## src/rtl/pool1_max2x2.sv

```systemverilog
// pool1_max2x2: 2x2 stride-2 pooling stage that sits after the first convolution.
// Consumes a valid-qualified IN_ROWS x IN_COLS raster (row-major) and emits an
// (IN_ROWS/2) x (IN_COLS/2) raster with one-cycle valid strobes.
// A single line buffer of IN_COLS/2 entries holds the horizontal results of the
// even row until the odd row completes each window.
// Build option: define POOL1_AVG_EN for average pooling (truncating); the default
// build performs unsigned max pooling.
module pool1_max2x2 #(
    parameter int DATA_W  = 32,
    parameter int IN_COLS = 24,
    parameter int IN_ROWS = 24
) (
    input  logic              clk,
    input  logic              rst_n,
    input  logic [DATA_W-1:0] pool_data_in,
    input  logic              pool_data_in_valid,
    input  logic              img_in_en,
    output logic [DATA_W-1:0] pool_data_out,
    output logic              pool_data_out_valid,
    output logic              frame_done
);

    localparam int COL_W   = $clog2(IN_COLS);
    localparam int ROW_W   = $clog2(IN_ROWS);
    localparam int HALF    = IN_COLS / 2;
    localparam int IDX_W   = COL_W - 1;

`ifdef POOL1_AVG_EN
    // Horizontal stage keeps the full pair sum so the vertical add cannot overflow.
    localparam int LB_W = DATA_W + 1;

    function automatic logic [LB_W-1:0] horiz_op(input logic [DATA_W-1:0] a,
                                                 input logic [DATA_W-1:0] b);
        return {1'b0, a} + {1'b0, b};
    endfunction

    function automatic logic [DATA_W-1:0] vert_op(input logic [LB_W-1:0] a,
                                                  input logic [LB_W-1:0] b);
        logic [DATA_W+1:0] total;
        total = {1'b0, a} + {1'b0, b};
        return DATA_W'(total >> 2);
    endfunction
`else
    localparam int LB_W = DATA_W;

    function automatic logic [LB_W-1:0] horiz_op(input logic [DATA_W-1:0] a,
                                                 input logic [DATA_W-1:0] b);
        return (a >= b) ? a : b;
    endfunction

    function automatic logic [DATA_W-1:0] vert_op(input logic [LB_W-1:0] a,
                                                  input logic [LB_W-1:0] b);
        return (a >= b) ? a : b;
    endfunction
`endif

    logic [COL_W-1:0]  col_cnt;
    logic [ROW_W-1:0]  row_cnt;
    logic [DATA_W-1:0] pair_reg;
    logic [LB_W-1:0]   line_buf [HALF];

    logic              acc_p0;
    logic              last_col_p0;
    logic              last_row_p0;
    logic [IDX_W-1:0]  lb_idx_p0;
    logic [LB_W-1:0]   h_p0;
    logic [DATA_W-1:0] res_p0;

    logic [DATA_W-1:0] data_p1;
    logic              vld_p1;
    logic              done_p1;

    // Stage p0: accept, position decode and combinational window reduction.
    always_comb begin
        acc_p0      = pool_data_in_valid & img_in_en;
        last_col_p0 = (col_cnt == COL_W'(IN_COLS - 1));
        last_row_p0 = (row_cnt == ROW_W'(IN_ROWS - 1));
        lb_idx_p0   = col_cnt[COL_W-1:1];
        h_p0        = horiz_op(pair_reg, pool_data_in);
        res_p0      = vert_op(h_p0, line_buf[lb_idx_p0]);
    end

    // Position counters and the even-column pair register.
    always_ff @(posedge clk) begin
        if (!rst_n) begin
            col_cnt  <= '0;
            row_cnt  <= '0;
            pair_reg <= '0;
        end else if (!img_in_en) begin
            col_cnt <= '0;
            row_cnt <= '0;
        end else if (acc_p0) begin
            if (last_col_p0) begin
                col_cnt <= '0;
                row_cnt <= last_row_p0 ? '0 : row_cnt + 1'b1;
            end else begin
                col_cnt <= col_cnt + 1'b1;
            end
            if (!col_cnt[0]) begin
                pair_reg <= pool_data_in;
            end
        end
    end

    // Line buffer: even rows park their horizontal result; never read before written.
    always_ff @(posedge clk) begin
        if (acc_p0 && col_cnt[0] && !row_cnt[0]) begin
            line_buf[lb_idx_p0] <= h_p0;
        end
    end

    // Stage p1: register the completed window; valid and frame_done are one-cycle strobes.
    always_ff @(posedge clk) begin
        if (!rst_n) begin
            data_p1 <= '0;
            vld_p1  <= 1'b0;
            done_p1 <= 1'b0;
        end else begin
            vld_p1  <= 1'b0;
            done_p1 <= 1'b0;
            if (acc_p0 && col_cnt[0] && row_cnt[0]) begin
                data_p1 <= res_p0;
                vld_p1  <= 1'b1;
                done_p1 <= last_col_p0 & last_row_p0;
            end
        end
    end

    assign pool_data_out       = data_p1;
    assign pool_data_out_valid = vld_p1;
    assign frame_done          = done_p1;

endmodule

```

## config.mk

```make
export PLATFORM = ihp-sg13g2
export DESIGN_NAME = pool1_max2x2
export DESIGN_NICKNAME = d
export VERILOG_FILES = /design/src/rtl/pool1_max2x2.sv
export SDC_FILE = /design/constraint.sdc
export NUM_CORES = 1
export LEC_CHECK = 0
export BUFFER_PORTS_ARGS = -buffer_cell sg13g2_buf_2
export CORE_ASPECT_RATIO = 1.4
export CORE_MARGIN = 20
export CORE_UTILIZATION = 40
export CTS_CLUSTER_DIAMETER = 60
export DETAILED_ROUTE_END_ITERATION = 12
export PLACE_DENSITY = 0.58
export SYNTH_ARGS = -nofsm -noshare
export SYNTH_HDL_FRONTEND = slang
export SYNTH_SLANG_ARGS = --single-unit
```

## constraint.sdc

```tcl
create_clock -name clk -period 5.5 [get_ports clk]
set_input_delay 1.1 -clock clk [delete_from_list [all_inputs] [get_ports clk]]
set_output_delay 1.1 -clock clk [all_outputs]
set_load 0.1 [all_outputs]
```

==> impl_metrics.tcl, run 1 <==
set metrics [dict create \
    instances_no_fill 3001 \
    clockBufferDepth 3 \
    portBuffers 69 \
    cp_data_required_time_ps 5690 \
    ff2ff_setup_slack_ps 1330 \
    critPathLaunchType "input port" \
    die-area_um2 137000 \
    hold_path_class "reg -> reg" \
    clock-root-buffer "buf_16" \
    tns_ps 0 \
    drt-vias-per-instance 6.02 \
    cts.sink_count 464 \
    synth-compound-area-share_pct 13.4 \
    synth_warnings 1 \
    synth.avg_cell_area_um2 18.2 \
    wl_metal3_um 35100 \
    fin_crit_ps 4770 \
    reg2reg_depth 20 \
    p_per_area_nw_per_um2 169 \
    syn_area_um2 43400 \
    coreArea_um2 107000 \
    cts_made_buffers 77 \
    slew_headroom_pct 66.2 \
    synthSimpleGateAreaFrac_pct 15.5 \
    grt_usage_pct 7.96 \
    ir_drop_mv 3.00 \
    synthXorXnorAreaFrac_pct 1.07 \
    fmax_mhz 210 \
    postSynthCellCount 2381 \
    slew_viol_final 0 \
    wl_metal2_um 47000 \
    clkTransAtPathRegs_ps 20 \
    crit_type "in -> reg" \
    drt-total-wl_um 84100 \
    path_cells "buf_2 -> xnor2_1 -> nand4_1 -> nor4_1 -> a21oi_2 -> o21ai_1 -> buf_2 -> buf_2 -> buf_2 -> mux2_1 -> buf_1 -> nor3_1 -> nor4_2 -> a21oi_1 -> a21o_1 -> nand3_1 -> buf_1 -> buf_1 -> buf_1 -> and4_1 -> nor3_2" \
    holdWs_ps 281 \
    grt_max_degree 17 \
    post-cts-setup-buffers 0 \
    synth_comb_area_leader "simple AND/OR/NAND/NOR gates" \
    clk_latency_ps 320 \
    synth.area.mux_share_pct 10.9 \
    num_antenna_cells 0 \
    place_ws_ps 395 \
    route.detailed.drc 0 \
    hold_viol 0 \
    path_max_fanout 8 \
    start_util_pct 40.5 \
    synthDistinctLibCells 38 \
    worst_slew_pin_slew_ps 848 \
    worst_setup_path_end_kind "flop" \
    outcome "complete, but fails checks" \
    grt_pass1_vias 18200 \
    cts_tree "done" \
    setup_viol 0 \
    grt-ovfl-total 0 \
    wl_per_cell_um 28.0 \
    cp.arrival_ps 4960 \
    ys_ff_latch 464 \
    place_congestion 0.469 \
    top_layer "Metal5" \
    r2r_start "pair_reg[22]" \
    cts_resized 0 \
    clock_skew_ps 10.8 \
    drt_iter0_drc 870 \
    htreeDepth 4 \
    place_inst 2913 \
    hpwl_um 65600 \
    violations "fanout limit" \
    rsz0062_at_grt "no" \
    antenna_found_initial 0 \
    firstDrtPassIters 6 \
    drive_gt1_share_pct 7.10 \
    wl_metal4_um 1970 \
    placed_cell_area_um2 46700 \
    fillCellCount 6156 \
    fin_crit_sh_pct 86.7 \
    rows 102 \
    r2r_end "pool_data_out[17]" \
    tapCellCount 0 \
    area_growth_pct 16.2 \
    holdPathEnd "line_buf[0][30]" \
    drv_fanout 1 \
    setup_slack_ps 730 \
    cp_slowest_cell "nor4_1" \
    hold_depth 2 \
    route.antenna.remaining_nets 0 \
    ios 70 \
    nets 3028 \
    min-delay-start "line_buf[0][30]" \
    grt_first_pass_wirelength_um 130000 \
    ys_seq_area_share_pct 52.4 \
    max_stage_delay_ps 500 \
    die_y_um 430 \
    cts_hold_buf 0 \
    die_w_um 318 \
    cap_violations 0 \
    vias 18100 \
    largest_register_ffs 384 \
    p_leak_nw 3820 \
    fin_area_um2 50400 \
]
==> cells by family after synthesis <==
kind of cell,count (synthesis)
XOR/XNOR,32
other,1
flip-flops,464
AO/OA/AOI/OAI,623
multiplexers,154
buffers and inverters,321
AND/OR/NAND/NOR,786
==> power breakdown <==
part	switching [mW]	internal (mW)
Combinational	0.347	0.219
Sequential	0.0389	4.71
Clock	1.07	2.16
==> layer usage <==
layer	GRT usage, %	vias to the layer above
Metal4	0.0619	3
Metal1	-	9405
Metal2	20.7	8358
Metal5	0	-
Metal3	12.0	300
==> worst max-delay path, delay by kind of cell <==
kind / cells / cell delay, ps
compound gates: 4 / 790
xor+xnor: 1 / 100
buf+inv: 8 / 1330
mux: 1 / 200
simple gates: 7 / 1420
==> layout by cell type, fill, tap and decap left out, types with 3 or more instances in the layout <==
| cell | netlist | layout |
|---|---|---|
| dfrbpq_1 | 464 | 464 |
| tiehi | 1 | 464 |
| a21oi_1 | 293 | 293 |
| o21ai_1 | 292 | 292 |
| nand2_1 | 283 | 283 |
| buf_1 | 189 | 268 |
| nor2_1 | 236 | 236 |
| mux4_1 | 96 | 96 |
| buf_16 | 5 | 81 |
| buf_2 | 40 | 73 |
| nand2b_1 | 68 | 68 |
| mux2_1 | 58 | 58 |
| inv_1 | 48 | 49 |
| and2_1 | 47 | 47 |
| nor3_2 | 31 | 31 |
| nor2b_1 | 30 | 30 |
| and4_1 | 29 | 29 |
| xnor2_1 | 21 | 21 |
| nand3_1 | 14 | 14 |
| a21oi_2 | 13 | 13 |
| nor4_1 | 12 | 12 |
| a22oi_1 | 12 | 12 |
| xor2_1 | 11 | 11 |
| nor3_1 | 9 | 9 |
| nand4_1 | 7 | 7 |
| a21o_1 | 7 | 7 |
| or2_1 | 5 | 5 |
| nor4_2 | 5 | 5 |
| a221oi_1 | 5 | 5 |
| inv_2 | 0 | 4 |
| nand3b_1 | 3 | 3 |
==> per-stage QoR <==
step / utilization, % / total power, mW
floorplan: - / 5.21
global placement: 43.6 / 5.33
detailed placement: 43.6 / 5.34
CTS: 47.1 / 8.56
global route: 47.1 / 8.76
finish: 47.1 / 8.54
==> final cells by class <==
cell class	instances	area [um2]	area share [%]
Tie cell	464	3370	6.68
Timing Repair Buffer	342	2630	5.22
Clock inverter	6	45.4	0.0900
Multi-Input combinational cell	1595	17700	35.1
Clock buffer	82	3700	7.33
Inverter	48	261	0.518
Sequential cell	464	22700	45.1
==> Yosys cell counts (all sizes together) <==
master  count  area share [%]
nand2b     68             1.4
mux2       58             2.4
or3         1           0.029
nand2     283             4.7
xor2       11            0.37
and2       48             1.0
and3        2           0.059
nand3b      3           0.088
a21oi     306             6.6
a21o        8            0.24
nor2b      31            0.66
o21ai     292             6.1
and4       29            0.97
or4         2           0.067
tiehi       1           0.017
or2         5            0.10
buf       273             6.2
dfrbpq    464              52
inv        48            0.60
a22oi      12            0.30
nor4       17            0.55
mux4       96             8.4
nor2      236             3.9
xnor2      21            0.70
nor3       40             1.4
nand4       7            0.18
a221oi      5            0.17
nand3      14            0.29
==> worst max-delay path by stage <==
stage / start / cells past startpoint / endpoint / slack (ps)
floorplan: pool_data_in[31] / 19 / pool_data_out[25] / 2190
global route: pool_data_in[21] / 21 / pool_data_out[17] / 420
finish: pool_data_in[21] / 21 / pool_data_out[17] / 730
CTS: pool_data_in[21] / 21 / pool_data_out[17] / 750
global placement: pool_data_in[21] / 20 / pool_data_out[18] / 450
detailed placement: pool_data_in[21] / 21 / pool_data_out[17] / 400
Note: power is estimated with default switching activity, not from simulation.
==> run 2, diff against run 1 <==
- ABC_AREA: unset -> 1
==> run 2 against run 1 <==
  * The run still ends with fanout limit unresolved
  * First-iteration DRC count is 31% higher
  * Total power is 1.7% higher
  * Sequential cell count stayed put
  * Sequential power is 0.8% lower
  * Global-route usage is 1.2 points higher
  * Worst setup slack better by 520 ps
  * Clock skew is 4.1 ps lower
==> impl_metrics.tcl, run 2 <==
set metrics [dict create \
    cts.sink_count 464 \
    num_antenna_cells 0 \
    slew_headroom_pct 69.3 \
    hpwl_um 76000 \
    hold_path_class "reg -> reg" \
    fin_crit_ps 4250 \
    coreArea_um2 107000 \
    holdWs_ps 299 \
    grt_max_degree 17 \
    post-cts-setup-buffers 0 \
    clkTransAtPathRegs_ps 20 \
    drt-vias-per-instance 5.91 \
    htreeDepth 4 \
    wl_per_cell_um 27.6 \
    synth.most_common_cell "a21oi_1" \
    grt_usage_pct 9.14 \
    ir_drop_mv 6.58 \
    ys_ff_latch 464 \
    netlist_top_cells_count "a21oi_1, nor2_1, dfrbpq_1, nand2_1, nand3_1" \
    worst_slew_pin_slew_ps 769 \
    cts_resized 0 \
    cp.arrival_ps 4440 \
    hold_viol 0 \
    tns_ps 0 \
    ys_seq_area_share_pct 52.4 \
    synth_top_cell_by_area "dfrbpq_1" \
    ios 70 \
    drt-total-wl_um 96500 \
    final_cell_mix "a21oi_1, nor2_1, dfrbpq_1, tiehi, nand2_1" \
    syn_area_um2 43400 \
    drive_gt1_share_pct 8.29 \
    outcome "complete, but fails checks" \
    place_congestion 0.512 \
    fillCellCount 6445 \
    critPathLaunchType "input port" \
    busiest_layer "Metal2" \
    ff2ff_setup_slack_ps 1560 \
    p_per_area_nw_per_um2 171 \
    grt_pass1_vias 20500 \
    largest_register_ffs 384 \
    synth.avg_cell_area_um2 15.3 \
    clk_latency_ps 320 \
    p_leak_nw 3740 \
    cap_violations 0 \
    postSynthCellCount 2826 \
    nets 3526 \
    die_y_um 430 \
    drt_iter0_drc 1139 \
    clock-root-buffer "buf_16" \
    synth_warnings 1 \
    crit_type "in -> reg" \
    wl_metal2_um 54500 \
    clockBufferDepth 3 \
    portBuffers 69 \
    cts_tree "done" \
    synthFlopType "dfrbpq_1" \
    antenna_found_initial 0 \
    max_stage_delay_ps 230 \
    firstDrtPassIters 5 \
    clock_skew_ps 6.67 \
    setup_viol 0 \
    final-seq-area_um2 22700 \
    die-area_um2 137000 \
    fin_crit_sh_pct 77.2 \
    path_max_fanout 8 \
    grt_util_metal3_pct 13.3 \
    area_growth_pct 17.2 \
    rsz0062_at_grt "no" \
    layout_commonest_cell "a21oi_1" \
    tapCellCount 0 \
    use_metal2_pct 24.4 \
    worst_setup_path_end_kind "flop" \
    synth_area_leaders "dfrbpq_1, a21oi_1, nor2_1, nand2_1, nand3_1" \
    slew_viol_final 0 \
    wl_metal4_um 3020 \
    wl_metal3_um 39000 \
    cts_hold_buf 0 \
    die_w_um 318 \
    grt_first_pass_wirelength_um 147000 \
    start_util_pct 40.5 \
    cp_data_required_time_ps 5690 \
    vias 20700 \
    route.antenna.remaining_nets 0 \
    multiInputGateArea_um2 17300 \
    grt-ovfl-total 0 \
    route.detailed.drc 0 \
    drv_fanout 1 \
    cts_made_buffers 78 \
    synth_top_area_share_pct 52.4 \
    fmax_mhz 235 \
    cp_slowest_cell "buf_1" \
    synthDistinctLibCells 38 \
    violations "fanout limit" \
    rows 102 \
    use_metal4_pct 0.0744 \
]
## run 2: layout make-up
cell class              count  share of cell area (%)
multi-input cells        1964                    34.0
tie cells                 464                    6.62
flip-flops and latches    464                    44.7
repair buffers            364                    5.44
inverters                 154                    1.77
clock inverters             7                  0.0857
clock buffers              83                    7.41
## run 2: logic make-up (layout without fill, tap and decap cells)
family	after synthesis	in the layout	synth area share [%]
muxes	41	41	1.72
DFF	464	464	52.4
and+or+nand+nor	1148	1148	21.3
xor gates and xnor gates	6	6	0.201
buffers and inverters	397	608	7.78
AOI/OAI and AO/OA	769	769	16.6
other	1	464	0.0167
## run 2: worst paths after layout
kind | cells after the start | end | start
worst max register to register | 26 | pool_data_out[4] | flop
worst min register to register | 2 | line_buf[5][16] | line_buf[5][16]
worst min-delay path | 2 | line_buf[5][16] | line_buf[5][16]
worst max-delay path | 25 | pool_data_out[4] | pool_data_in[29]
## run 2: where the power goes
| part | switching, mW | internal, mW |
|---|---|---|
| combinational | 0.491 | 0.204 |
| sequential | 0.0318 | 4.68 |
| clock | 1.08 | 2.20 |
| total | 1.60 | 7.08 |
## run 2: critical path, delay by kind of cell
kind | cells | cell delay, ps
AOI/OAI and AO/OA | 4 | 400
buffers and inverters | 7 | 1130
and+or+nand+nor | 14 | 1810
## run 2: per-layer routing
metal   up-vias  share of wire (%)
Metal5        -              0.034
Metal4        4                3.1
Metal3      450                 40
Metal2     9644                 56
Metal1    10600                  -
## run 2: metrics by stage
stage	instance area [um2]	setup slack, ps	instances	power [mW]	utilization, %
2_1_floorplan	46700	2150	3289	5.26	-
3_3_place_gp	47000	1100	3410	5.42	43.9
3_5_place_dp	47000	987	3410	5.43	43.9
4_1_cts	50800	1360	3500	8.71	47.4
5_1_grt	50800	941	3500	8.92	47.4
6_report	50800	1250	3500	8.68	47.4
==> run 3, diff against run 2 <==
- ABC_AREA: 1 -> 0
- clock period: 5.5 -> 4.2 ns (I/O delays scaled with it)
==> run 3 against run 2 <==
  * The run still ends with fanout limit unresolved
  * Clock power rose by 30%
  * Combinational power increased by 12%
  * Die area hardly changed
  * Sequential share of layout area barely moved
  * Sequential power increased by 32%
  * Sequential cell count unchanged
  * Highest routed layer unchanged
==> impl_metrics.tcl, run 3 (synthesis results as in run 1) <==
set metrics [dict create \
    die-area_um2 137000 \
    final_cell_mix "dfrbpq_1, tiehi, a21oi_1, o21ai_1, nand2_1" \
    route.detailed.drc 0 \
    cap_violations 0 \
    rsz0062_at_grt "no" \
    hold_viol 0 \
    r2r_end "pool_data_out[28]" \
    critPathCapture "pool_data_out[28]" \
    largest_register_ffs 384 \
    wl_metal4_um 1350 \
    die_w_um 318 \
    reg2reg_depth 18 \
    outcome "complete, but fails checks" \
    instances_no_fill 3027 \
    hold_path_class "reg -> reg" \
    grt_first_pass_wirelength_um 129000 \
    portBuffers 69 \
    r2r_start "pair_reg[22]" \
    wl_metal3_um 34300 \
    rows 102 \
    drt-vias-per-instance 5.93 \
    drt-total-wl_um 84100 \
    ff2ff_setup_slack_ps 710 \
    ir_drop_mv 5.69 \
    route.antenna.remaining_nets 0 \
    grt-ovfl-total 0 \
    p_leak_nw 3800 \
    firstDrtPassIters 5 \
    antenna_found_initial 0 \
    slew_viol_final 0 \
    fin_crit_ps 3860 \
    path_max_fanout 8 \
    slew_headroom_pct 64.2 \
    clkTransAtPathRegs_ps 20 \
    place_congestion 0.469 \
    grt_usage_pct 7.94 \
    coreArea_um2 107000 \
    cp_slowest_cell "nand4_1" \
    p_total_mw 11.3 \
    tapCellCount 0 \
    cts.sink_count 464 \
    clock_skew_ps 8.87 \
    htreeDepth 4 \
    fin_crit_sh_pct 91.8 \
    num_antenna_cells 0 \
    cts_tree "done" \
    min-delay-start "line_buf[8][13]" \
    setup_viol 0 \
    drt_iter0_drc 874 \
    drv_fanout 1 \
    startpoint "pool_data_in[21]" \
    path_cells "buf_2 -> xnor2_1 -> nand4_1 -> nor4_2 -> a21oi_2 -> o21ai_1 -> buf_2 -> buf_1 -> mux2_1 -> xnor2_1 -> o21ai_1 -> a21oi_1 -> a21o_1 -> nand3_1 -> buf_4 -> buf_4 -> buf_2 -> a21oi_2 -> nor3_2" \
    cts_hold_buf 0 \
    crit_type "in -> reg" \
    worst_setup_path_end_kind "flop" \
    critPathLaunchType "input port" \
    grt_max_degree 17 \
    place_inst 2938 \
    violations "fanout limit" \
    start_util_pct 40.5 \
    clk_latency_ps 320 \
    vias 17900 \
    clock-root-buffer "buf_16" \
    cp_data_required_time_ps 4390 \
    clockBufferDepth 3 \
    drive_gt1_share_pct 7.86 \
    fmax_mhz 259 \
    die_y_um 430 \
    nets 3053 \
    path_common_cell "buf_2" \
    cts_made_buffers 77 \
    wl_metal2_um 48400 \
    wl_per_cell_um 27.8 \
    cp.arrival_ps 4050 \
    p_per_area_nw_per_um2 221 \
    ios 70 \
    hpwl_um 65900 \
    grt_pass1_vias 18200 \
    area_growth_pct 17.2 \
    worst_slew_pin_slew_ps 898 \
    max_stage_delay_ps 410 \
]
run 3: area by class of cell:
class,instances,area [um2]
fillers,6183,56300
flip-flops and latches,464,22700
multi-input cells,1595,17700
clock buffers,83,3740
tie cells,464,3370
repair buffers,367,3000
inverters,48,261
clock inverters,6,36.3
run 3: how the worst min path moves through the flow:
stage / endpoint / slack, ps / depth (start not counted)
3_3_place_gp: line_buf[10][10] / 270 / 2
3_5_place_dp: line_buf[8][13] / 280 / 2
4_1_cts: line_buf[8][13] / 280 / 2
5_1_grt: line_buf[2][16] / 290 / 2
2_1_floorplan: line_buf[4][0] / 260 / 2
6_report: line_buf[8][13] / 280 / 2
run 3: critical path: cells and delay by family:
kind            cells  cell delay (ps)
buf+inv             6              880
simple gates        4              960
xor+xnor            2              230
compound gates      6              830
mux                 1              270
run 3: stage by stage:
step | hold slack, ps | cell area, um2 | setup slack [ps] | utilization, % | setup TNS (ps)
after floorplan | 262 | 46800 | 1150 | - | 0
after global placement | 271 | 47000 | -67.2 | 43.9 | -1270
after detailed placement | 276 | 47000 | -160 | 43.9 | -3870
after CTS | 283 | 50800 | 201 | 47.4 | 0
after global routing | 294 | 50800 | 189 | 47.4 | 0
final | 280 | 50800 | 343 | 47.4 | 0
run 3: where the power goes:
group / switching [mW] / internal [mW]
sequential: 0.0507 / 6.17
combinational: 0.465 / 0.315
clock: 1.40 / 2.86
total: 1.91 / 9.34
run 3: repair_timing:
action | CTS | global route
setup buffers | 0 | 0
endpoints found under the setup margin | 0 | 1
resized for setup | 0 | 1
run 3: per-layer routing:
| metal | vias to the layer above | global-route usage [%] | share of wire, % |
|---|---|---|---|
| Metal5 | - | 0 | 0.0036 |
| Metal4 | 2 | 0.0155 | 1.6 |
| Metal2 | 8214 | 20.9 | 58 |
| Metal1 | 9458 | - | - |
| Metal3 | 272 | 11.8 | 41 |
